## config.mk

```make
export PLATFORM = asap7
export DESIGN_NAME = im_loader_flat
export DESIGN_NICKNAME = d
export VERILOG_FILES = /design/src/rtl/im_loader_pkg.sv /design/src/rtl/im_loader_if.sv /design/src/rtl/im_loader_timeout.sv /design/src/rtl/im_loader.sv /design/src/flat_wrapper.sv
export SDC_FILE = /design/constraint.sdc
export NUM_CORES = 1
export LEC_CHECK = 0
export BUFFER_PORTS_ARGS = -buffer_cell BUFx2_ASAP7_75t_R
export CAP_MARGIN = 0
export CORE_UTILIZATION = 42
export CORNER = WC
export DETAILED_ROUTE_END_ITERATION = 12
export GPL_ROUTABILITY_DRIVEN = 0
export PLACE_DENSITY = 0.58
export SLEW_MARGIN = 5
export SYNTH_ARGS = -nofsm -noshare
export SYNTH_HDL_FRONTEND = slang
export SYNTH_SLANG_ARGS = --single-unit
```

## constraint.sdc

```tcl
# times in ps, capacitances in fF
create_clock -name clk -period 740 [get_ports clk]
set_input_delay 148 -clock clk [delete_from_list [all_inputs] [get_ports clk]]
set_output_delay 148 -clock clk [all_outputs]
set_load 1 [all_outputs]
```

## src/rtl/im_loader_pkg.sv

```systemverilog
// Shared types and constants for the instruction-memory boot loader.
package im_loader_pkg;

  // Instruction word and instruction-memory address widths.
  localparam int INSTR_W = 17;
  localparam int ADDR_W  = 16;

  // Default frame start marker.
  localparam logic [7:0] SYNC_DEFAULT = 8'hA5;

  // Loader FSM states, in frame order.
  typedef enum logic [3:0] {
    IDLE,
    CNT_HI,
    CNT_LO,
    W0,
    W1,
    W2,
    CHK,
    DONE,
    ERR
  } state_t;

  // Build one instruction word from its three frame bytes.
  function automatic logic [INSTR_W-1:0] assemble_word(input logic       b16,
                                                       input logic [7:0] hi,
                                                       input logic [7:0] lo);
    return {b16, hi, lo};
  endfunction

endpackage

```

## src/rtl/im_loader_if.sv

```systemverilog
// Byte-stream input and instruction-memory write port of the boot loader.
// The master side is the loader itself; the slave side is its environment
// (UART receiver, instruction memory, CPU).
interface im_loader_if;

  logic                                rx_rdy;
  logic [7:0]                          rx_data;
  logic                                wr_en;
  logic [im_loader_pkg::ADDR_W-1:0]    wr_addr;
  logic [im_loader_pkg::INSTR_W-1:0]   wr_data;
  logic                                cpu_hold;
  logic                                load_done;
  logic                                load_err;

  modport master (
    input  rx_rdy,
    input  rx_data,
    output wr_en,
    output wr_addr,
    output wr_data,
    output cpu_hold,
    output load_done,
    output load_err
  );

  modport slave (
    output rx_rdy,
    output rx_data,
    input  wr_en,
    input  wr_addr,
    input  wr_data,
    input  cpu_hold,
    input  load_done,
    input  load_err
  );

endinterface

```

## src/rtl/im_loader_timeout.sv

```systemverilog
// Inter-byte idle counter. clear_i reloads it to zero, en_i lets it count,
// and expire_o fires once LIMIT idle cycles have elapsed since the last clear.
module im_loader_timeout #(
  parameter int unsigned LIMIT = 1000000
) (
  input  logic clk,
  input  logic rst,
  input  logic clear_i,
  input  logic en_i,
  output logic expire_o
);

  localparam int TW = $clog2(LIMIT + 1);
  // Last count value before expiry; the counter saturates here.
  localparam logic [TW-1:0] LAST_V = TW'(LIMIT - 1);

  logic [TW-1:0] timer_q;
  logic [TW-1:0] timer_d;

  // Next count: reload on clear, otherwise count up while enabled and not yet saturated.
  always_comb begin
    // NOTE: default assignment first so every path assigns timer_d and no latch is inferred.
    timer_d = timer_q;
    if (clear_i) begin
      timer_d = '0;
    end else if (en_i && (timer_q != LAST_V)) begin
      timer_d = timer_q + TW'(1);
    end
  end

  // Count register with asynchronous active-high reset.
  // NOTE: sequential state uses non-blocking assignments so all flops update together at the edge.
  always_ff @(posedge clk or posedge rst) begin
    if (rst) begin
      timer_q <= '0;
    end else begin
      timer_q <= timer_d;
    end
  end

  // A fresh byte in the same cycle wins over an expiry.
  assign expire_o = en_i && !clear_i && (timer_q == LAST_V);

endmodule

```

## src/rtl/im_loader.sv

```systemverilog
// Boot-time instruction memory loader. Parses a framed byte stream
// (SYNC, count, 3-byte words, XOR checksum), issues one write strobe per
// word and keeps the CPU held until a frame passes its checksum.
module im_loader
  import im_loader_pkg::*;
#(
  parameter int unsigned DEPTH     = 8192,
  parameter int unsigned TIMEOUT   = 1000000,
  parameter logic [7:0]  SYNC_BYTE = SYNC_DEFAULT
) (
  input  logic        clk,
  input  logic        rst,
  im_loader_if.master ld
);

  // Word counts above DEPTH are rejected; compare with one spare bit so
  // DEPTH itself may be 65536.
  localparam logic [16:0] DEPTH_V = 17'(DEPTH);

  state_t               state_q;
  logic [15:0]          count_q;
  logic [7:0]           chk_q;
  logic                 b16_q;
  logic [7:0]           hi_q;
  logic                 wr_en_q;
  logic [ADDR_W-1:0]    wr_addr_q;
  logic [INSTR_W-1:0]   wr_data_q;
  logic                 cpu_hold_q;
  logic                 load_done_q;
  logic                 load_err_q;

  logic [15:0]          count_full;
  logic                 count_too_big;
  logic                 last_word;
  logic                 tmo_en;
  logic                 tmo_expire;

  // Full word count as it would be after latching the CNT_LO byte.
  assign count_full    = {count_q[15:8], ld.rx_data};
  assign count_too_big = {1'b0, count_full} > DEPTH_V;

  // The word being completed in W2 is the last one when the next index equals count.
  assign last_word = (wr_addr_q + ADDR_W'(1)) == count_q;

  // The idle timer only runs while a frame is in progress.
  assign tmo_en = state_q inside {CNT_HI, CNT_LO, W0, W1, W2, CHK};

  im_loader_timeout #(
    .LIMIT    (TIMEOUT)
  ) u_timeout (
    .clk      (clk),
    .rst      (rst),
    .clear_i  (ld.rx_rdy),
    .en_i     (tmo_en),
    .expire_o (tmo_expire)
  );

  // Frame parser FSM with registered write strobe and status outputs.
  always_ff @(posedge clk or posedge rst) begin
    if (rst) begin
      state_q     <= IDLE;
      count_q     <= '0;
      chk_q       <= '0;
      b16_q       <= 1'b0;
      hi_q        <= '0;
      wr_en_q     <= 1'b0;
      wr_addr_q   <= '0;
      wr_data_q   <= '0;
      cpu_hold_q  <= 1'b0;
      load_done_q <= 1'b0;
      load_err_q  <= 1'b0;
    end else begin
      // The strobe lasts exactly one cycle; the address advances right after it.
      wr_en_q <= 1'b0;
      if (wr_en_q) begin
        wr_addr_q <= wr_addr_q + ADDR_W'(1);
      end

      if (ld.rx_rdy) begin
        unique case (state_q)
          IDLE, DONE, ERR: begin
            // Only SYNC (re)starts a frame; every other byte is ignored here.
            if (ld.rx_data == SYNC_BYTE) begin
              state_q     <= CNT_HI;
              cpu_hold_q  <= 1'b1;
              load_done_q <= 1'b0;
              load_err_q  <= 1'b0;
              chk_q       <= '0;
              wr_addr_q   <= '0;
            end
          end

          CNT_HI: begin
            count_q[15:8] <= ld.rx_data;
            chk_q         <= chk_q ^ ld.rx_data;
            state_q       <= CNT_LO;
          end

          CNT_LO: begin
            count_q[7:0] <= ld.rx_data;
            chk_q        <= chk_q ^ ld.rx_data;
            if (count_too_big) begin
              state_q    <= ERR;
              load_err_q <= 1'b1;
            end else if (count_full == 16'd0) begin
              state_q <= CHK;
            end else begin
              state_q <= W0;
            end
          end

          W0: begin
            chk_q <= chk_q ^ ld.rx_data;
            // Only bit 0 of the first word byte carries data; the pad bits must be clear.
            if (ld.rx_data[7:1] != 7'd0) begin
              state_q    <= ERR;
              load_err_q <= 1'b1;
            end else begin
              b16_q   <= ld.rx_data[0];
              state_q <= W1;
            end
          end

          W1: begin
            hi_q    <= ld.rx_data;
            chk_q   <= chk_q ^ ld.rx_data;
            state_q <= W2;
          end

          W2: begin
            chk_q     <= chk_q ^ ld.rx_data;
            wr_en_q   <= 1'b1;
            wr_data_q <= assemble_word(b16_q, hi_q, ld.rx_data);
            state_q   <= last_word ? CHK : W0;
          end

          CHK: begin
            if (ld.rx_data == chk_q) begin
              state_q     <= DONE;
              load_done_q <= 1'b1;
              cpu_hold_q  <= 1'b0;
            end else begin
              state_q    <= ERR;
              load_err_q <= 1'b1;
            end
          end

          default: begin
            state_q <= IDLE;
          end
        endcase
      end else if (tmo_expire) begin
        // The sender stalled inside a frame; cpu_hold stays asserted.
        state_q    <= ERR;
        load_err_q <= 1'b1;
      end
    end
  end

  assign ld.wr_en     = wr_en_q;
  assign ld.wr_addr   = wr_addr_q;
  assign ld.wr_data   = wr_data_q;
  assign ld.cpu_hold  = cpu_hold_q;
  assign ld.load_done = load_done_q;
  assign ld.load_err  = load_err_q;

endmodule

```

## src/flat_wrapper.sv

```systemverilog
// flat-port wrapper written by rule: the top's interface ports become plain ports
module im_loader_flat import im_loader_pkg::*;
#(
  parameter int unsigned DEPTH     = 8192,
  parameter int unsigned TIMEOUT   = 1000000,
  parameter logic [7:0]  SYNC_BYTE = SYNC_DEFAULT
)
  (clk, rst, ld_rx_rdy, ld_rx_data, ld_wr_en, ld_wr_addr, ld_wr_data, ld_cpu_hold, ld_load_done, ld_load_err);
  im_loader_if ld_i ();
  input  logic clk;
  input  logic rst;
  input wire logic [$bits(ld_i.rx_rdy)-1:0] ld_rx_rdy;
  input wire logic [$bits(ld_i.rx_data)-1:0] ld_rx_data;
  output wire logic [$bits(ld_i.wr_en)-1:0] ld_wr_en;
  output wire logic [$bits(ld_i.wr_addr)-1:0] ld_wr_addr;
  output wire logic [$bits(ld_i.wr_data)-1:0] ld_wr_data;
  output wire logic [$bits(ld_i.cpu_hold)-1:0] ld_cpu_hold;
  output wire logic [$bits(ld_i.load_done)-1:0] ld_load_done;
  output wire logic [$bits(ld_i.load_err)-1:0] ld_load_err;
  assign ld_i.rx_rdy = ld_rx_rdy;
  assign ld_i.rx_data = ld_rx_data;
  assign ld_wr_en = ld_i.wr_en;
  assign ld_wr_addr = ld_i.wr_addr;
  assign ld_wr_data = ld_i.wr_data;
  assign ld_cpu_hold = ld_i.cpu_hold;
  assign ld_load_done = ld_i.load_done;
  assign ld_load_err = ld_i.load_err;
  im_loader #(.DEPTH(DEPTH), .TIMEOUT(TIMEOUT), .SYNC_BYTE(SYNC_BYTE)) u_core (.clk(clk), .rst(rst), .ld(ld_i));
endmodule
```

==> run_results.csv, run 1 <==
group,metric,value,unit
status,outcome,"complete, no violations",
die,rows,50,
logic_synthesis,yosysWarnings,1,
clock_network,max-clock-path-buffers,2,
setup_path,crit_fanout,8,
setup_path,rrSetupSlack,133,ps
logic_synthesis,synth_cell_types,38,
die,coreArea,185,µm²
power,power_switching,0.000133,W
logic_synthesis,async_flop_share,100,%
power,peakVddDrop,1.07,mV
detailed_routing,num_vias,5416,
global_route,grt_start_max_net_pins,71,
die,die_h,15.8,µm
power,p_leak,928,nW
final_layout,diodes,0,
sta,tns,0,ps
run,drv_cap,0,
final_layout,final_cells,779,
final_layout,fill_cells,1002,
sta,finClkSkew,7.43,ps
power,p_seq_share,42.2,%
setup_path,cp.required,809,ps
logic_synthesis,synthFlopType,"DFFASRHQNx1",
worst_hold_path,hold_path.class,"flop to flop",
sta,slew_violations,0,
sta,fmax,1.65,GHz
power,clock_power_share,19.3,%
final_layout,area_growth_syn_to_layout,12.6,%
detailed_routing,via_per_inst,6.95,
power,internal-power,0.000232,W
global_route,overflow,0,
placed_design,hpwl,1.17,mm
clock_network,cts.repair.resized,0,
placed_design,place_area,87.6,µm²
die,ios,48,
worst_hold_path,hp-start,"u_core.chk_q[4]$_DFFE_PP0P_",
sta,setup_viol,0,
power,swShare,36.3,%
clock_network,numClockSinks,94,
clock_network,cts_setup_buffers,0,
placed_design,port_buffers,47,
die,die_area,248,µm²
sta,post-route-period-util,82.1,%
clock_network,cts_tree,"done",
logic_synthesis,synth.ff_latch_count,94,
final_layout,regArea,35.6,µm²
clock_network,ctsRootBufferMaster,"BUFx4",
final_layout,layout.nets,685,
logic_synthesis,netlist_instances,552,
setup_path,startpoint,"u_core.ld.wr_addr[0]$_DFF_PP0_",
setup_path,crit_type,"flop to flop",
detailed_routing,drc,0,
clock_network,clk_pin_slew,42,ps
detailed_routing,post_drt_wl_per_cell,2.08,µm
power,p_comb_share,38.4,%
die,initial_core_util,42.9,%
power,p_per_area,4100,nW/µm²
clock_network,holdBufCountCts,0,
sta,hold_viol,0,
detailed_routing,ant_nets,0,
sta,rsz0062_at_grt,"false",
final_layout,final_area,89.4,µm²
setup_path,arrival,676,ps
final_layout,multi_input_area,38.4,µm²
detailed_routing,routed_wl,1.62,mm
placed_design,dp.cells,763,
clock_network,htree_num_levels,3,
clock_network,clock_latency,97,ps
global_route,grt_first_pass_wirelength,2.60,mm
logic_synthesis,synth_area,79.4,µm²
sta,worst_pin_slew,258,ps
sta,fin_crit,607,ps
setup_path,worst_setup_path_end_kind,"flop",
global_route,grt_pass1_vias,5118,
setup_path,crit-reg2reg-launch,"u_core.ld.wr_addr[0]$_DFF_PP0_",
die,die_w,15.8,µm
detailed_routing,dr.first_iter.drc_count,148,
clock_network,numCtsBuffers,9,
detailed_routing,dr.pass1.iters,3,
final_layout,drive_gt1_share,31.7,%
global_route,track_usage,8.14,%
logic_synthesis,seq_area_frac_synth,44.9,%
logic_synthesis,synth_area_per_cell,0.144,µm²
setup_path,crit_path_start_kind,"flop",
sta,relSlewSlack,19.5,%
-- sequential cells by signal, indices dropped and copies added, names as in the netlist, 4 cells and up --
| signal | flops |
|---|---|
| u_core.chk_q | 8 |
| u_core.count_q | 16 |
| u_core.hi_q | 8 |
| u_core.ld.wr_addr | 16 |
| u_core.ld.wr_data | 17 |
| u_core.state_q | 4 |
| u_core.u_timeout.timer_q | 20 |
-- critical path, stage by stage, from the launching register on --
cell	delay [ps]
DFFASRHQNx1	138
OR5x1	108
OR3x1	82
XNOR2x2	53
AND5x1	56
AND5x1	69
AND3x1	45
OR3x2	27
-- power by group through the flow --
| stage | sequential, W | combinational, W | clock [W] |
|---|---|---|---|
| floorplan | 0.000152 | 0.000125 | 0 |
| global placement | 0.000157 | 0.000139 | 0 |
| detailed placement | 0.000157 | 0.000140 | 0 |
| CTS | 0.000155 | 0.000141 | 0.0000722 |
| global route | 0.000156 | 0.000148 | 0.0000755 |
| finish | 0.000155 | 0.000141 | 0.0000708 |
-- cell usage in the layout (no fill, tap or decap), drive strengths merged --
| cell type | n |
|---|---|
| AND3 | 20 |
| OR3 | 29 |
| AO22 | 1 |
| AO211 | 1 |
| OA21 | 60 |
| BUF | 67 |
| XNOR2 | 22 |
| OR5 | 7 |
| AOI211 | 2 |
| INV | 61 |
| NOR2 | 12 |
| AOI221 | 1 |
| OA211 | 6 |
| DFFASRHQN | 94 |
| NOR3 | 2 |
| OAI21 | 17 |
| AO21 | 25 |
| NAND2 | 55 |
| XOR2 | 13 |
| OR2 | 19 |
| AND5 | 4 |
| AO32 | 2 |
| OA22 | 1 |
| AO221 | 2 |
| OR4 | 13 |
| AOI21 | 4 |
| TIEHI | 94 |
| OAI22 | 8 |
| AOI22 | 2 |
| AND4 | 12 |
| AND2 | 23 |
-- stage by stage --
step           power [W]  hold slack, ps  worst slack, ps  utilization [%]
6_report        0.000366            88.7              133             48.3
5_1_grt         0.000380            89.2              117             48.3
4_1_cts         0.000367            89.6              134             48.3
3_5_place_dp    0.000297            88.2              130             47.3
3_3_place_gp    0.000296            87.7              139             47.3
2_1_floorplan   0.000276            84.0              153                -
-- worst paths after layout --
check / end / cells past startpoint
setup reg to reg: u_core.state_q[2]$_DFFE_PP0P_ / 7
hold / removal: u_core.chk_q[4]$_DFFE_PP0P_ / 1
min in group asynchronous: u_core.u_timeout.timer_q[17]$_DFFE_PP0P_ / 2
hold reg to reg: u_core.chk_q[4]$_DFFE_PP0P_ / 1
setup / recovery: u_core.state_q[2]$_DFFE_PP0P_ / 7
max in group asynchronous: u_core.state_q[2]$_DFFE_PP0P_ / 3
-- cell usage after synthesis (all sizes together), types with 2 or more instances --
cell	number	area (µm²)
NOR2	12	1.05
OAI22	8	1.17
INV	57	2.49
DFFASRHQN	94	35.6
XOR2	13	2.08
AND4	12	1.22
AND3	20	1.76
AOI211	2	0.350
BUF	37	2.87
OR3	29	2.55
AO221	2	0.292
AOI21	4	0.467
NAND2	55	4.87
AND2	23	2.13
OR2	19	1.66
NOR3	2	0.321
AOI22	2	0.292
AND5	4	0.467
AO32	2	0.233
OR5	7	0.816
OAI21	17	1.98
AO21	25	2.19
XNOR2	22	3.60
OA21	60	6.12
OR4	13	1.33
OA211	6	0.700
-- per-layer routing --
| layer | track usage [%] | vias up | wire length [µm] |
|---|---|---|---|
| M5 | 2.27 | 0 | 39 |
| M1 | - | 2005 | - |
| M4 | 1.72 | 43 | 120 |
| M6 | 0 | 0 | 0 |
| M3 | 16.4 | 262 | 797 |
| M2 | 19.3 | 3106 | 663 |
| M7 | 0 | - | 0 |
-- kinds of logic after synthesis --
group           count (synthesis)  synth area share [%]
buf+inv                        94                  6.76
flops                          94                  44.9
simple gates                  196                  22.9
other cells                     1                0.0551
compound gates                132                  18.3
xor+xnor                       35                  7.16
-- area by class of cell --
type,count,area share (%)
clock buffer,12,1.61
sequential,94,39.9
tie,94,4.60
tap,100,3.26
timing repair buffer,55,4.50
inverter,57,2.84
multi-input combinational,363,42.9
clock inverter,4,0.391
(Power assumes the default switching activity.)
==> run 2: changes to the inputs <==
==> constraint.sdc (replaced) <==
# times in ps, capacitances in fF
create_clock -name clk -period 600 [get_ports clk]
set_input_delay 120 -clock clk [delete_from_list [all_inputs] [get_ports clk]]
set_output_delay 120 -clock clk [all_outputs]
set_load 1 [all_outputs]
==> run_results.csv, run 2 (synthesis results as in run 1) <==
group,metric,value,unit
clock_network,max-clock-path-buffers,2,
sta,tns,0,ps
sta,fmax,1.71,GHz
clock_network,ctsRootBufferMaster,"BUFx4",
global_route,grt_util_m3,15.6,%
setup_path,crit_type,"flop to flop",
setup_path,crit_fanout,8,
clock_network,numCtsBuffers,9,
final_layout,final_cells,801,
detailed_routing,ant_nets,0,
detailed_routing,post_drt_wl_per_cell,1.96,µm
final_layout,largest_reg_flops,20,
placed_design,port_buffers,47,
final_layout,regArea,35.6,µm²
final_layout,most-common-layout-cells,"94 x DFFASRHQNx1, 94 x TIEHIx1, 76 x BUFx2",
clock_network,cts_setup_buffers,0,
sta,hold_viol,0,
placed_design,place_area,89.4,µm²
clock_network,cts_tree,"done",
final_layout,diodes,0,
worst_hold_path,hold_path.class,"input port to flop",
detailed_routing,dr.pass1.iters,3,
sta,post-route-period-util,97.7,%
global_route,grt_start_max_net_pins,60,
run,drv_cap,0,
global_route,grt_first_pass_wirelength,2.50,mm
detailed_routing,dr_wl_m4,126,µm
global_route,overflow,0,
die,die_w,15.8,µm
final_layout,largest-register,"u_core.u_timeout.timer_q",
detailed_routing,num_vias,5504,
worst_hold_path,whs_endpoint,"u_core.chk_q[1]$_DFFE_PP0P_",
sta,slew_violations,0,
global_route,track_usage,7.82,%
placed_design,dp.cells,787,
clock_network,htree_num_levels,3,
final_layout,layout.nets,709,
global_route,busiest_layer,"M2",
sta,setup_viol,0,
die,die_h,15.8,µm
die,ios,48,
detailed_routing,dr.first_iter.drc_count,150,
final_layout,fill_cells,966,
global_route,grt_pass1_vias,4986,
power,peakVddDrop,1.39,mV
detailed_routing,route.m3.wl,774,µm
detailed_routing,via_per_inst,6.87,
power,finalPower,0.000447,W
sta,rsz0062_at_grt,"false",
placed_design,hpwl,1.14,mm
global_route,grt_use_m4,1.93,%
worst_hold_path,hp-start,"ld_rx_data[1]",
power,p_per_area,4920,nW/µm²
detailed_routing,routed_wl,1.57,mm
power,p_leak,960,nW
clock_network,holdBufCountCts,0,
setup_path,crit_path_start_kind,"flop",
sta,finClkSkew,7.33,ps
die,die_area,248,µm²
setup_path,worst_setup_path_end_kind,"flop",
clock_network,clock_latency,95,ps
final_layout,area_growth_syn_to_layout,14.5,%
final_layout,final_area,91.0,µm²
worst_hold_path,holdPathStages,3,
clock_network,numClockSinks,94,
global_route,gr-usage-m2,18.7,%
sta,worst_pin_slew,224,ps
final_layout,drive_gt1_share,33.8,%
setup_path,arrival,653,ps
clock_network,cts.repair.resized,0,
detailed_routing,wl_m2,636,µm
status,outcome,"complete, no violations",
sta,fin_crit,586,ps
clock_network,clk_pin_slew,42,ps
setup_path,rr_worst_depth,7,
setup_path,rrSetupSlack,14,ps
setup_path,crit-reg2reg-launch,"u_core.u_timeout.timer_q[3]$_DFFE_PP0P_",
die,initial_core_util,42.9,%
detailed_routing,drc,0,
die,rows,50,
setup_path,regToRegEndpoint,"u_core.u_timeout.timer_q[17]$_DFFE_PP0P_",
final_layout,multi_input_area,38.4,µm²
setup_path,cp.required,666,ps
die,coreArea,185,µm²
sta,relSlewSlack,30.0,%
## run 2: cell count changes in the layout (fill, tap and decap cells not counted)
cell    change
BUFx6f      +1
BUFx10      +1
BUFx2      +22
BUFx8       -2
INVx3       +1
INVx4       -1
INVx5       -1
BUFx3       +1
## run 2: area by class of cell
cell class	count	share of cell area, %
Multi-Input combinational cell	363	42.2
Sequential cell	94	39.2
Timing Repair Buffer	79	6.44
Tie cell	94	4.52
Tap cell	100	3.21
Inverter	57	2.79
Clock buffer	11	1.43
Clock inverter	3	0.256
## run 2: metal layers
layer  vias up  share of wire, %
M3         267                49
M5           0               1.9
M7           -                 0
M4          33               8.0
M6           0                 0
M2        3154                41
M1        2050                 -
## run 2: report_power, final
| group | internal, W | leakage (nW) | switching [W] |
|---|---|---|---|
| Sequential | 0.000158 | 200 | 0.0000298 |
| Clock | 0.0000328 | 25.9 | 0.0000471 |
| Combinational | 0.0000949 | 734 | 0.0000832 |
## run 2: worst max-delay path by stage
stage	startpoint	to	slack, ps
global route	u_core.u_timeout.timer_q[3]$_DFFE_PP0P_	u_core.u_timeout.timer_q[17]$_DFFE_PP0P_	5
floorplan	rst	u_core.b16_q$_DFFE_PP0P_	41
detailed placement	u_core.u_timeout.timer_q[3]$_DFFE_PP0P_	u_core.u_timeout.timer_q[17]$_DFFE_PP0P_	25
finish	u_core.u_timeout.timer_q[3]$_DFFE_PP0P_	u_core.u_timeout.timer_q[17]$_DFFE_PP0P_	14
CTS	u_core.u_timeout.timer_q[3]$_DFFE_PP0P_	u_core.u_timeout.timer_q[17]$_DFFE_PP0P_	14
global placement	u_core.u_timeout.timer_q[3]$_DFFE_PP0P_	u_core.u_timeout.timer_q[17]$_DFFE_PP0P_	32
## run 2: per-stage QoR
step	setup slack, ps	hold slack (ps)	util [%]
global route	4.99	58.2	49.1
finish	13.6	65.5	49.1
CTS	14.5	61.1	49.1
floorplan	41.1	84.0	-
global placement	31.9	87.4	48.3
detailed placement	24.6	88.2	48.3
## run 2: critical path, cell delays in order (launching register included)
cell and delay, ps:
DFFASRHQNx1 108, OR5x1 84, OR3x1 59, OR2x2 42, OR5x1 110, OR3x1 69, XOR2x2 57, AND2x4 26
==> run 3: changes to the inputs <==
--- a/config.mk
+++ b/config.mk
@@ -5,6 +5,7 @@
 export SDC_FILE = /design/constraint.sdc
 export NUM_CORES = 1
 export LEC_CHECK = 0
+export ABC_AREA = 1
 export BUFFER_PORTS_ARGS = -buffer_cell BUFx2_ASAP7_75t_R
 export CAP_MARGIN = 0
 export CORE_UTILIZATION = 42
==> run_results.csv, run 3 <==
group,metric,value,unit
clock_network,numClockSinks,94,
final_layout,diodes,0,
detailed_routing,num_vias,6292,
die,die_area,280,µm²
run,drv_cap,0,
detailed_routing,ant_nets,0,
die,initial_core_util,42.5,%
sta,setup_viol,0,
final_layout,largest-register,"u_core.u_timeout.timer_q",
clock_network,cts_tree,"done",
sta,slew_violations,0,
clock_network,clock_latency,98,ps
detailed_routing,dr.pass1.iters,3,
logic_synthesis,async_flop_share,100,%
power,finalPower,0.000452,W
final_layout,fill_cells,1153,
die,rows,54,
global_route,grt_start_max_net_pins,58,
worst_hold_path,hold_path.class,"input port to async pin",
logic_synthesis,synth_area_leaders,"DFFASRHQNx1 39%, NOR2x1 8.6%, NAND2x1 7.0%",
sta,worst_pin_slew,229,ps
detailed_routing,via_per_inst,6.59,
logic_synthesis,synth.ff_latch_count,94,
sta,rsz0062_at_grt,"false",
clock_network,max-clock-path-buffers,2,
detailed_routing,routed_wl,1.81,mm
power,peakVddDrop,1.32,mV
sta,relSlewSlack,28.4,%
final_layout,layout.nets,854,
logic_synthesis,yosysWarnings,1,
clock_network,cts_setup_buffers,0,
setup_path,arrival,631,ps
setup_path,crit_path_start_kind,"flop",
clock_network,htree_num_levels,3,
detailed_routing,dr.first_iter.drc_count,147,
logic_synthesis,yosysMostFrequentCell,"INVx1",
setup_path,worst_setup_path_end_kind,"flop",
final_layout,drive_gt1_share,17.8,%
logic_synthesis,synth_common_cells,"113 x INVx1, 94 x DFFASRHQNx1, 89 x NOR2x1",
placed_design,port_buffers,47,
sta,finClkSkew,8.89,ps
final_layout,final_common_cell,"INVx1",
logic_synthesis,synth_area_per_cell,0.129,µm²
sta,post-route-period-util,94.3,%
sta,fin_crit,566,ps
placed_design,dp.cells,940,
setup_path,rrSetupSlack,34,ps
detailed_routing,post_drt_wl_per_cell,1.90,µm
setup_path,crit_type,"flop to flop",
sta,tns,0,ps
logic_synthesis,synth_area,91.0,µm²
clock_network,holdBufCountCts,0,
final_layout,largest_reg_flops,20,
setup_path,cp.required,665,ps
die,coreArea,214,µm²
global_route,grt_first_pass_wirelength,2.97,mm
clock_network,numCtsBuffers,9,
final_layout,area_growth_syn_to_layout,12.6,%
sta,hold_ws,60.3,ps
power,p_per_area,4410,nW/µm²
placed_design,hpwl,1.39,mm
sta,hold_viol,0,
final_layout,final_cells,955,
logic_synthesis,seq_area_frac_synth,39.2,%
die,die_h,16.7,µm
detailed_routing,drc,0,
logic_synthesis,synth_top_cell_by_area,"DFFASRHQNx1",
status,outcome,"complete, no violations",
logic_synthesis,yosysTopAreaCellShare,39.2,%
logic_synthesis,synth_cell_types,30,
power,p_leak,1050,nW
die,die_w,16.7,µm
global_route,grt_pass1_vias,5955,
global_route,overflow,0,
global_route,track_usage,8.08,%
clock_network,cts.repair.resized,0,
final_layout,most-common-layout-cells,"112 x INVx1, 94 x DFFASRHQNx1, 94 x TIEHIx1",
sta,fmax,1.77,GHz
die,ios,48,
logic_synthesis,netlist_instances,708,
clock_network,ctsRootBufferMaster,"BUFx4",
clock_network,clk_pin_slew,43,ps
logic_synthesis,synthFlopType,"DFFASRHQNx1",
setup_path,crit_fanout,5,
final_layout,finalCoreUtilization,47.8,%
-- run 3: cell count changes after synthesis, moves of 21 or more --
| cell | delta |
|---|---|
| NOR2x1 | +77 |
| AND3x1 | +21 |
| INVx1 | +56 |
| OAI21x1 | +30 |
| AOI21x1 | +31 |
| OA21x2 | -44 |
| OR3x1 | -21 |
| AO21x1 | +28 |
-- run 3: area by class of cell --
class,count,area [µm²],share of cell area (%)
Sequential cell,94,35.6,34.8
Tie cell,94,4.11,4.01
Timing Repair Buffer,62,4.59,4.48
Clock inverter,3,0.510,0.498
Tap cell,108,3.15,3.07
Inverter,117,5.22,5.09
Clock buffer,12,1.47,1.44
Multi-Input combinational cell,465,47.8,46.6
-- run 3: critical path: stages, from the launching register on --
cell,delay (ps)
DFFASRHQNx1,112
NOR2x1,50
NAND2x1,68
NOR3x1,68
INVx1,39
NAND2x1,34
AND2x2,40
OAI21x1,22
NOR3x1,29
NAND2x1,29
AOI21x1,19
OAI21x1,22
-- run 3: stage by stage --
| step | instance area (µm²) | worst slack (ps) |
|---|---|---|
| 2_1_floorplan | 95.1 | 41.1 |
| 6_report | 102 | 34.4 |
| 4_1_cts | 102 | 36.7 |
| 3_3_place_gp | 100 | 48.2 |
| 5_1_grt | 102 | 9.60 |
| 3_5_place_dp | 100 | 43.6 |
-- run 3: logic make-up after synthesis --
group           Yosys count  synth area share, %
simple gates            283                 30.0
flops                    94                 39.2
compound gates          164                 19.4
xor+xnor                 18                 3.17
buf+inv                 148                 8.28
other cells               1               0.0481
-- run 3: metal layers --
metal	vias up	routed length, µm	global-route usage [%]	share of wire (%)
M1	2447	-	-	-
M2	3565	783	19.9	43
M3	241	885	16.0	49
M4	39	101	1.38	5.6
M5	0	43	2.17	2.4
M6	0	0	0	0
M7	-	0	0	0
-- run 3: final timing paths --
path,endpoint,cells after the start,startpoint
setup / recovery,u_core.state_q[0]$_DFFE_PP0P_,11,u_core.ld.wr_addr[6]$_DFF_PP0_
hold / removal,u_core.ld.wr_data[2]$_DFFE_PP0P_,2,rst
setup reg to reg,u_core.state_q[0]$_DFFE_PP0P_,11,u_core.ld.wr_addr[6]$_DFF_PP0_
hold reg to reg,u_core.ld.load_done$_DFFE_PP0P_,1,u_core.ld.load_done$_DFFE_PP0P_
max in group asynchronous,u_core.count_q[7]$_DFFE_PP0P_,3,rst
min in group clk,u_core.count_q[15]$_DFFE_PP0P_,2,ld_rx_data[7]
-- run 3: power breakdown --
group	internal [W]	total, W	switching [W]
Combinational	0.0000799	0.000191	0.000110
Clock	0.0000380	0.0000885	0.0000505
Sequential	0.000141	0.000172	0.0000310
Total	0.000259	0.000452	0.000192
